`config.mk`:
```
export PLATFORM = ihp-sg13g2
export DESIGN_NAME = jzjpcc_mmio
export DESIGN_NICKNAME = d
export VERILOG_FILES = /design/src/rtl/jzjpcc_mmio.sv
export SDC_FILE = /design/constraint.sdc
export NUM_CORES = 1
export LEC_CHECK = 0
export ABC_AREA = 1
export ABC_CLOCK_PERIOD_IN_PS = 3600
export BUFFER_PORTS_ARGS = -buffer_cell sg13g2_buf_2
export CAP_MARGIN = 5
export CORE_MARGIN = 25
export CORE_UTILIZATION = 55
export CTS_CLUSTER_SIZE = 6
export DETAILED_ROUTE_END_ITERATION = 8
export GPL_ROUTABILITY_DRIVEN = 0
export HOLD_SLACK_MARGIN = 0.12
export PLACE_DENSITY_LB_ADDON = 0.2
export SLEW_MARGIN = 20
export SYNTH_ARGS = -nofsm -noshare
export SYNTH_HDL_FRONTEND = slang
export SYNTH_SLANG_ARGS = --single-unit
```
`constraint.sdc`:
```
create_clock -name clock -period 3.6 [get_ports clock]
set_clock_uncertainty 0.15 [all_clocks]
set_input_delay 0.36 -clock clock [delete_from_list [all_inputs] [get_ports clock]]
set_output_delay 0.36 -clock clock [all_outputs]
set_load 0.02 [all_outputs]
```
`src/rtl/jzjpcc_mmio.sv`:
```
// jzjpcc_mmio: memory-mapped I/O responder on the jzjpcc data-memory bus.
// Decodes a 32-byte window. Provides an output port, a synchronized input port,
// and a free-running compare timer with a sticky pending flag.
module jzjpcc_mmio #(
    parameter logic [31:0] BASE_ADDR         = 32'hFFFFFFE0,
    parameter int unsigned INPUT_SYNC_STAGES = 2
) (
    input  logic        clock,
    input  logic        reset,
    input  logic [31:0] address,
    input  logic [31:0] writeData,
    input  logic [3:0]  byteWriteMask,
    input  logic        writeEnable,
    input  logic        readEnable,
    output logic [31:0] readData,
    output logic        hit,
    input  logic [31:0] portAIn,
    output logic [31:0] portAOut,
    output logic        timerIrq
);

    localparam logic [2:0] OFF_PORTA_OUT     = 3'd0;
    localparam logic [2:0] OFF_PORTA_IN      = 3'd1;
    localparam logic [2:0] OFF_TIMER_COUNT   = 3'd2;
    localparam logic [2:0] OFF_TIMER_COMPARE = 3'd3;
    localparam logic [2:0] OFF_TIMER_CTRL    = 3'd4;

    // TIMER_CTRL bit positions
    localparam int CTRL_EN      = 0;
    localparam int CTRL_RELOAD  = 1;
    localparam int CTRL_PENDING = 2;

    logic [31:0] porta_q, porta_d;
    logic [31:0] count_q, count_d;
    logic [31:0] compare_q, compare_d;
    logic [2:0]  ctrl_q, ctrl_d;
    logic [31:0] read_data_q, read_data_d;
    logic        hit_q, hit_d;
    logic [31:0] sync_q [INPUT_SYNC_STAGES];

    logic        in_window;
    logic [2:0]  offset;
    logic        wr_hit;
    logic        timer_match;
    logic        unused_addr_lsbs;

    assign in_window        = (address[31:5] == BASE_ADDR[31:5]);
    assign offset           = address[4:2];
    assign wr_hit           = writeEnable && in_window;
    assign unused_addr_lsbs = ^address[1:0];

    // Replace only the byte lanes enabled in the mask.
    function automatic logic [31:0] apply_mask(input logic [31:0] old_v,
                                               input logic [31:0] new_v,
                                               input logic [3:0]  mask);
        logic [31:0] result;
        for (int b = 0; b < 4; b++) begin
            result[8*b +: 8] = mask[b] ? new_v[8*b +: 8] : old_v[8*b +: 8];
        end
        return result;
    endfunction

    // Synchronizer chain for the asynchronous input port.
    always_ff @(posedge clock) begin
        // NOTE: the sync stages are an array but still get reset, so a read of
        // PORTA_IN right after reset returns 0 rather than stale data.
        if (reset) begin
            for (int i = 0; i < int'(INPUT_SYNC_STAGES); i++) begin
                sync_q[i] <= '0;
            end
        end else begin
            sync_q[0] <= portAIn;
            for (int i = 1; i < int'(INPUT_SYNC_STAGES); i++) begin
                sync_q[i] <= sync_q[i-1];
            end
        end
    end

    // Next-state for the register file: timer advance, then software writes.
    always_comb begin
        // NOTE: every variable gets a default first so no path infers a latch.
        porta_d     = porta_q;
        count_d     = count_q;
        compare_d   = compare_q;
        ctrl_d      = ctrl_q;
        timer_match = ctrl_q[CTRL_EN] && (count_q == compare_q);

        if (ctrl_q[CTRL_EN]) begin
            count_d = (timer_match && ctrl_q[CTRL_RELOAD]) ? '0 : count_q + 32'd1;
        end

        if (wr_hit) begin
            case (offset)
                OFF_PORTA_OUT:     porta_d   = apply_mask(porta_q, writeData, byteWriteMask);
                // A software write overrides the timer: unmasked lanes keep the
                // pre-edge count with no increment.
                OFF_TIMER_COUNT:   count_d   = apply_mask(count_q, writeData, byteWriteMask);
                OFF_TIMER_COMPARE: compare_d = apply_mask(compare_q, writeData, byteWriteMask);
                OFF_TIMER_CTRL: begin
                    if (byteWriteMask[0]) begin
                        ctrl_d[CTRL_RELOAD:CTRL_EN] = writeData[CTRL_RELOAD:CTRL_EN];
                        if (writeData[CTRL_PENDING]) begin
                            ctrl_d[CTRL_PENDING] = 1'b0;
                        end
                    end
                end
                default: ;
            endcase
        end

        // A match beats a simultaneous write-1-to-clear.
        if (timer_match) begin
            ctrl_d[CTRL_PENDING] = 1'b1;
        end
    end

    // Read mux over pre-edge register values, gated by readEnable and decode.
    always_comb begin
        read_data_d = '0;
        hit_d       = readEnable && in_window;
        if (hit_d) begin
            case (offset)
                OFF_PORTA_OUT:     read_data_d = porta_q;
                OFF_PORTA_IN:      read_data_d = sync_q[INPUT_SYNC_STAGES-1];
                OFF_TIMER_COUNT:   read_data_d = count_q;
                OFF_TIMER_COMPARE: read_data_d = compare_q;
                OFF_TIMER_CTRL:    read_data_d = {29'd0, ctrl_q};
                default:           read_data_d = '0;
            endcase
        end
    end

    // Register file and registered read port.
    always_ff @(posedge clock) begin
        // NOTE: sequential state uses non-blocking assignments so every flop
        // samples pre-edge values regardless of statement order.
        if (reset) begin
            porta_q     <= '0;
            count_q     <= '0;
            compare_q   <= '0;
            ctrl_q      <= '0;
            read_data_q <= '0;
            hit_q       <= 1'b0;
        end else begin
            porta_q     <= porta_d;
            count_q     <= count_d;
            compare_q   <= compare_d;
            ctrl_q      <= ctrl_d;
            read_data_q <= read_data_d;
            hit_q       <= hit_d;
        end
    end

    assign readData = read_data_q;
    assign hit      = hit_q;
    assign portAOut = porta_q;
    assign timerIrq = ctrl_q[CTRL_PENDING];

endmodule

```
==> results of run 1 <==
Yosys cell counts:
master / instances
buf_1: 53
nand2b_1: 4
tiehi: 1
nand2_2: 3
or2_2: 1
o21ai_1: 122
nor2_2: 3
buf_8: 12
a21oi_1: 138
and2_1: 5
xnor2_1: 12
nand2b_2: 1
buf_16: 1
buf_4: 5
buf_2: 7
nand4_1: 20
a21oi_2: 2
nor3_2: 2
and4_1: 1
a22oi_1: 84
nand3b_1: 1
xor2_1: 13
a221oi_1: 5
nor3_1: 19
inv_1: 115
inv_4: 2
nor4_1: 12
nand2_1: 80
inv_2: 3
and3_1: 2
nand3_1: 20
nor2_1: 47
dfrbpq_1: 196
nor2b_1: 70
cells by family after synthesis:
family          count (synthesis)  share of synthesized area
compound gates                351                     0.1940
xor+xnor                       25                    0.02088
simple gates                  291                     0.1448
other cells                     1                  0.0004176
buf+inv                       198                    0.08739
flops                         196                     0.5525
state kept, by name, indices dropped and copies added (netlist names):
signal	flops
compare_q	32
hit	1
sync_q	64
ctrl_q	3
portAOut	32
readData	32
count_q	32
final timing paths:
path	to	slack (ns)	cells past startpoint
max reg2reg	count_q[31]	1.34	10
min reg2reg	sync_q[0][49]	0.12	1
min	sync_q[0][49]	0.12	1
max	count_q[31]	1.34	10
cell usage in the layout (no fill, tap or decap), types with 13 or more instances in the layout:
| master | Yosys | routed |
|---|---|---|
| nor2b_1 | 70 | 70 |
| buf_8 | 12 | 33 |
| nor2_1 | 47 | 47 |
| xor2_1 | 13 | 13 |
| a22oi_1 | 84 | 84 |
| a21oi_1 | 138 | 138 |
| nand2_1 | 80 | 80 |
| nor3_1 | 19 | 19 |
| buf_16 | 1 | 16 |
| dlygate4sd3_1 | 0 | 88 |
| dfrbpq_1 | 196 | 196 |
| nand4_1 | 20 | 20 |
| buf_1 | 53 | 78 |
| nand3_1 | 20 | 20 |
| tiehi | 1 | 196 |
| o21ai_1 | 122 | 122 |
| inv_1 | 115 | 119 |
| buf_2 | 7 | 167 |
worst register-to-register path, delay by kind of cell, from the launching register on:
kind            cells  stage delay (ns)
compound gates      1             0.07
simple gates        9             1.62
flops               1             0.29
per-stage QoR:
step	worst slack [ns]	cells	cell area, um2
after CTS	1.354	1565	22990
after floorplan	1.865	1257	18800
after global placement	1.381	1424	20030
after detailed placement	1.336	1424	20030
final	1.337	1565	22990
after global routing	1.201	1565	22990
power by group:
group	switching (mW)	internal, mW
Combinational	0.104	0.108
Sequential	0.00491	2.98
Clock	0.659	1.32
Total	0.768	4.41
layout make-up:
class                      instances  share of cell area
tie                              196             0.06187
inverter                         120             0.02912
clock inverter                     4           0.0009470
sequential                       196              0.4176
timing repair buffer             333              0.1530
multi-input combinational        667              0.2720
clock buffer                      49             0.06542
repair_timing:
| action | CTS | global route |
|---|---|---|
| hold endpoints to repair | 151 | 0 |
| setup buffers | 0 | 0 |
| hold buffers | 88 | 0 |
routing by layer:
layer / part of all wire / wire, um / up-vias
Metal4: 0.048 / 1930 / 10
Metal5: 0.0011 / 45 / -
Metal2: 0.51 / 20520 / 3954
Metal3: 0.45 / 18110 / 332
Metal1: - / - / 4589
==> impl_metrics.yaml, run 1 <==
setup_path:
  arrival_ns: 2.37
  cp_cell_sequence: "nand3_1 -> nor2_2 -> nand4_1 -> nor3_2 -> nand4_1 -> nor3_2 -> nand3_1 -> nand2b_2 -> nand3_1 -> a21oi_2"
  critPathMaxFanout: 7
  slowest_stage: "nand4_1"
  worstPathRequired_ns: 3.70
  endpoint_kind: "register"
  crit_type: "register to register"
  critPathBufInv: 0
  cpMostUsedCell: "nand3_1"
  reg2reg_from: "count_q[5]"
  critPathLaunchType: "register"
  crit_start: "count_q[5]"
  slowest_delay_ns: 0.32
  crit_family: "simple AND/OR/NAND/NOR gates"
grt:
  antenna_found_initial: 0
  busiest_layer: "Metal2"
  grt_overflow: 0
  grt_util_metal3: 0.1682
  use_metal4: 0.001186
  grt_pass1_wl_um: 62000
  grt_max_degree: 17
  grt_use_total: 0.1035
  grt_pass1_vias: 8999
  gr-usage-metal2: 0.2536
power_and_ir_drop:
  power_density_nw_per_um2: 225.2
  vdd_drop_max_mv: 5.031
  p_leak_nw: 647.9
  power.total_mw: 5.179
route:
  vias_per_cell: 5.677
  routed_wl_um: 40610
  antenna_left: 0
  via_count: 8885
  drc: 0
  wl_per_cell_um: 25.95
  first_iter_violations: 534
  dr.pass1.iters: 5
cts:
  cts_max_level: 5
  clock_sinks: 196
  cts_inserted_buffers: 49
  clock_latency_ns: 0.38
  clk_pin_slew_ns: 0.03
  ctsResizeCount: 0
  cts_tree: "built"
  clockRootBuffer: "buf_8"
  cts_buffer_depth: 3
layout:
  nNetsFinal: 1667
  multiInputGateArea_um2: 6254
  fillers: 1342
  area_delta_synth_final_pct: 32.28
  fin_util: 0.7466
  layout-drive-gt1-share: 0.1489
  antenna_cells: 0
  ff_latch_area_um2: 9602
timing:
  drv_slew: 0
  min_period_ns: 2.263
  holdWs_ns: 0.1163
  fin_crit_sh: 0.6285
  rsz0062_at_grt: "false"
  final-hold-violation-count: 0
  slew_headroom: 0.8653
  drv_fanout: 1
  fmax_ghz: 0.4420
  tns_ns: 0
  tightest_slew_ns: 0.3378
  setup_violations: 0
logic_synthesis:
  yosys_warnings: 1
  synth_area_um2: 17380
  syn_area_per_cell_um2: 16.37
  ys_top_cells_by_area: "dfrbpq_1 55%, a21oi_1 7.2%, o21ai_1 6.4%"
  synth_area_leader_cell: "dfrbpq_1"
  synth_seq_area_share: 0.5525
  synth_top_area_frac: 0.5525
  synthCells: 1062
  yosysUniqueCellTypes: 34
  synth_seq_cells: 196
floorplanning:
  core_area_um2: 30800
  start_util: 0.5644
  fp.dieW_um: 227.8
  row_count: 46
  ioPinCount: 170
  taps: 0
  die_area_um2: 51880
  die_h_um: 227.8
outcome:
  outcome: "complete, but fails checks"
  violations: "max-fanout violations"
placed_design:
  portBuffers: 167
  hpwl_um: 31000
flow_run:
  drv_cap: 0
worst_hold_path:
  hold_class: "register to register"
  min-delay-start: "sync_q[0][17]"
No activity file was read; power rests on OpenSTA's default activity.
==> run 2: changes to the inputs <==
--- a/config.mk
+++ b/config.mk
@@ -6,7 +6,7 @@
 export NUM_CORES = 1
 export LEC_CHECK = 0
 export ABC_AREA = 1
-export ABC_CLOCK_PERIOD_IN_PS = 3600
+export ABC_CLOCK_PERIOD_IN_PS = 2350
 export BUFFER_PORTS_ARGS = -buffer_cell sg13g2_buf_2
 export CAP_MARGIN = 5
 export CORE_MARGIN = 25
==> constraint.sdc (replaced) <==
create_clock -name clock -period 2.35 [get_ports clock]
set_clock_uncertainty 0.15 [all_clocks]
set_input_delay 0.235 -clock clock [delete_from_list [all_inputs] [get_ports clock]]
set_output_delay 0.235 -clock clock [all_outputs]
set_load 0.02 [all_outputs]
==> impl_metrics.yaml, run 2 (synthesis gave the netlist of run 1 again) <==
setup_path:
  reg2reg_from: "count_q[0]"
  slowest_delay_ns: 0.38
  worstPathRequired_ns: 2.45
  cp_cell_sequence: "nand3_1 -> nor2_2 -> nand4_1 -> buf_4 -> nor3_2 -> nand4_1 -> buf_1 -> nor3_2 -> a21oi_1 -> o21ai_1 -> a21oi_1 -> dlygate4sd3_1"
  crit_type: "register to register"
  endpoint_kind: "register"
  critPathLaunchType: "register"
  ff2ff_path_depth: 12
  slowest_stage: "dlygate4sd3_1"
  reg2reg_setup_slack_ns: 0.13
  critPathBufInv: 3
  crit_family: "simple AND/OR/NAND/NOR gates"
  critPathMaxFanout: 8
  arrival_ns: 2.32
  r2r-end: "count_q[29]"
route:
  antenna_left: 0
  first_iter_violations: 667
  via_count: 9256
  dr.pass1.iters: 5
  routed_wl_um: 42330
  drc: 0
  wl_per_cell_um: 26.26
  vias_per_cell: 5.742
cts:
  clockRootBuffer: "buf_8"
  clock_latency_ns: 0.39
  clock_sinks: 196
  cts_buffer_depth: 3
  clk_pin_slew_ns: 0.03
  cts_tree: "built"
  cts_max_level: 5
  cts_inserted_buffers: 49
layout:
  fin_util: 0.7679
  antenna_cells: 0
  top_register: "sync_q"
  area_delta_synth_final_pct: 36.06
  nNetsFinal: 1714
  layout-drive-gt1-share: 0.1538
  final_cells: 1612
  largest_reg_flops: 64
  final_common_cell: "tiehi"
  layout_common_cells: "196 x tiehi, 194 x dfrbpq_1, 173 x buf_2, 138 x a21oi_1, 122 x o21ai_1"
timing:
  tightest_slew_ns: 0.5251
  tns_ns: 0
  fmax_ghz: 0.4499
  setup_violations: 0
  layout_setup_ws_ns: 0.1273
  fin_crit_sh: 0.9458
  final-hold-violation-count: 0
  slew_headroom: 0.7906
  drv_slew: 0
  min_period_ns: 2.223
  drv_fanout: 1
grt:
  antenna_found_initial: 0
  grt_pass1_wl_um: 64180
  grt_overflow: 0
  grt_use_total: 0.1081
  grt_max_degree: 17
  grt_pass1_vias: 9119
floorplanning:
  die_area_um2: 51880
  fp.dieW_um: 227.8
  die_h_um: 227.8
  ioPinCount: 170
  core_area_um2: 30800
  start_util: 0.5644
  taps: 0
  row_count: 46
placed_design:
  placed_cells: 1437
  hpwl_um: 31270
  dpl_worst_slack_ns: 0.3380
  portBuffers: 167
power_and_ir_drop:
  power_density_nw_per_um2: 336.4
  power.total_mw: 7.957
  p_leak_nw: 617.2
  vdd_drop_max_mv: 5.652
outcome:
  outcome: "complete, but fails checks"
  violations: "max-fanout violations"
flow_run:
  drv_cap: 0
worst_hold_path:
  whs_endpoint: "sync_q[0][45]"
  hold_depth: 1
  min-delay-start: "sync_q[0][13]"
  hold_class: "register to register"
[run 2: repair_timing]
action / in CTS / in global routing
setup endpoints to repair: 0 / 2
setup buffers: 0 / 5
hold buffers: 117 / 0
endpoints found under the hold margin: 160 / 0
resized for setup: 0 / 6
[run 2: through the flow]
stage | hold WS [ns] | cell area, um2
3_3_place_gp | 0.09824 | 20150
6_report | 0.1115 | 23650
2_1_floorplan | 0.09636 | 18800
3_5_place_dp | 0.09776 | 20150
4_1_cts | 0.1202 | 23590
5_1_grt | 0.1302 | 23650
[run 2: area by class of cell]
type | instances | area (um2)
sequential | 196 | 9605
fill | 1327 | 7147
multi-input combinational | 667 | 6269
timing repair buffer | 380 | 4155
clock buffer | 49 | 1504
tie | 196 | 1422
inverter | 120 | 673.1
clock inverter | 4 | 21.77
[run 2: where the power goes]
part           internal (mW)  switching, mW
combinational          0.185          0.167
sequential              4.57        0.00749
clock                   2.03           1.01
[run 2: per-layer routing]
layer   track usage  up-vias  wire length [um]
Metal5            0        -                26
Metal4     0.002458        5              2542
Metal3       0.1683      421             18450
Metal2       0.2728     4156             21310
Metal1            -     4674                 -
[run 2: worst max-delay path by stage]
stage	slack (ns)	to	depth (start not counted)	from
2_1_floorplan	0.66	count_q[31]	12	count_q[0]
3_3_place_gp	0.42	count_q[5]	12	address[15]
3_5_place_dp	0.34	count_q[7]	12	address[15]
4_1_cts	0.02	count_q[23]	14	count_q[18]
5_1_grt	-0.0003	count_q[29]	12	count_q[0]
6_report	0.13	count_q[29]	12	count_q[0]
==> run 3: changes to the inputs <==
--- a/config.mk
+++ b/config.mk
@@ -10,7 +10,7 @@
 export BUFFER_PORTS_ARGS = -buffer_cell sg13g2_buf_2
 export CAP_MARGIN = 5
 export CORE_MARGIN = 25
-export CORE_UTILIZATION = 55
+export CORE_UTILIZATION = 57
 export CTS_CLUSTER_SIZE = 6
 export DETAILED_ROUTE_END_ITERATION = 8
 export GPL_ROUTABILITY_DRIVEN = 0
==> impl_metrics.yaml, run 3 (synthesis gave the netlist of run 1 again) <==
outcome:
  outcome: "complete, but fails checks"
  violations: "max-fanout violations"
power_and_ir_drop:
  vdd_drop_max_mv: 12.61
  power_density_nw_per_um2: 336.5
  p_leak_nw: 552.0
  power.total_mw: 7.954
timing:
  rsz0062_at_grt: "true"
  fin_crit_sh: 0.9625
  drv_fanout: 1
  drv_slew: 0
  tightest_slew_ns: 0.3225
  tns_ns: 0
  holdWs_ns: 0.1154
  setup_violations: 0
  final-hold-violation-count: 0
  slew_headroom: 0.8714
  min_period_ns: 2.262
  fmax_ghz: 0.4421
setup_path:
  arrival_ns: 2.37
  critPathBufInv: 3
  crit_family: "simple AND/OR/NAND/NOR gates"
  slowest_stage: "dlygate4sd3_1"
  crit_type: "register to register"
  critPathLaunchType: "register"
  reg2reg_setup_slack_ns: 0.09
  endpoint_kind: "register"
  cp_cell_sequence: "nand3_1 -> nor2_2 -> nand4_1 -> buf_2 -> nor3_2 -> nand4_1 -> buf_1 -> nor3_2 -> a21oi_1 -> o21ai_1 -> a21oi_1 -> dlygate4sd3_1"
  slowest_delay_ns: 0.39
  critPathMaxFanout: 8
  worstPathRequired_ns: 2.45
layout:
  ff_latch_area_um2: 9602
  fin_util: 0.7997
  top_register: "sync_q"
  layout_common_cells: "196 x dfrbpq_1, 196 x tiehi, 172 x buf_2, 138 x a21oi_1"
  nNetsFinal: 1711
  final_cells: 1609
  layout-drive-gt1-share: 0.1485
  area_delta_synth_final_pct: 35.98
  multiInputGateArea_um2: 6254
  fillers: 1149
  antenna_cells: 0
  largest_reg_flops: 64
cts:
  cts_buffer_depth: 3
  cts_max_level: 5
  clk_pin_slew_ns: 0.03
  clock_sinks: 196
  cts_tree: "built"
  clockRootBuffer: "buf_8"
  clock_latency_ns: 0.37
  cts_inserted_buffers: 49
floorplanning:
  fp.dieW_um: 224.6
  die_h_um: 224.6
  die_area_um2: 50460
  start_util: 0.5881
  ioPinCount: 170
  core_area_um2: 29560
  row_count: 45
  taps: 0
route:
  dr.pass1.iters: 6
  wl_metal4_um: 2099
  drc: 0
  first_iter_violations: 517
  vias_per_cell: 5.724
  antenna_left: 0
  routed-wl-metal3_um: 18130
  via_count: 9210
  wl_per_cell_um: 25.84
  routed_wl_um: 41580
  metal2_length_um: 21270
placed_design:
  portBuffers: 167
  hpwl_um: 30710
  placed_cells: 1432
grt:
  grt_pass1_wl_um: 63960
  grt_max_degree: 17
  grt_overflow: 0
  antenna_found_initial: 0
  grt_use_total: 0.1074
  grt_pass1_vias: 9240
flow_run:
  drv_cap: 0
worst_hold_path:
  hold_class: "register to register"
-- run 3: cell types whose count changed in the layout (fill, tap and decap cells not counted) --
cell / previous run / this run
dfrbpq_1: 194 / 196
nand2_2: 4 / 3
nand2_1: 79 / 80
buf_4: 3 / 1
buf_2: 173 / 172
inv_1: 117 / 119
nor4_1: 11 / 12
dfrbpq_2: 2 / 0
dlygate4sd3_1: 117 / 122
inv_2: 5 / 3
nor4_2: 1 / 0
buf_1: 87 / 82
-- run 3: worst paths after layout --
kind / end / depth (start not counted) / from
worst min-delay path: sync_q[0][45] / 1 / sync_q[0][13]
worst max-delay path: count_q[29] / 12 / count_q[0]
worst min register to register: sync_q[0][45] / 1 / sync_q[0][13]
worst max register to register: count_q[29] / 12 / count_q[0]
-- run 3: power by group --
| group | switching (mW) | internal, mW |
|---|---|---|
| clock network | 0.997 | 2.02 |
| registers | 0.00770 | 4.57 |
| logic | 0.167 | 0.190 |
-- run 3: area by class of cell --
| class | count | share of cell area |
|---|---|---|
| Tie cell | 196 | 0.06018 |
| Clock buffer | 49 | 0.06364 |
| Inverter | 120 | 0.02833 |
| Clock inverter | 4 | 0.0009212 |
| Sequential cell | 196 | 0.4062 |
| Multi-Input combinational cell | 667 | 0.2646 |
| Timing Repair Buffer | 377 | 0.1761 |
-- run 3: per-layer routing --
metal / GRT usage / share of wire / vias to the layer above
Metal5: 0 / 0.0020 / -
Metal4: 0.001199 / 0.050 / 11
Metal3: 0.1708 / 0.44 / 364
Metal2: 0.2679 / 0.51 / 4161
Metal1: - / - / 4674
-- run 3: through the flow --
step | area, um2 | worst slack (ns)
finish | 23640 | 0.08813
detailed placement | 20100 | 0.3656
floorplan | 18800 | 0.6632
CTS | 23620 | 0.1164
global placement | 20100 | 0.4248
global route | 23640 | -0.02635
-- run 3: what timing repair did --
| action | in CTS | in global routing |
|---|---|---|
| resized for setup | 0 | 1 |
| hold buffers | 122 | 0 |
| endpoints found under the setup margin | 0 | 2 |
| endpoints found under the hold margin | 165 | 0 |
| setup buffers | 0 | 2 |
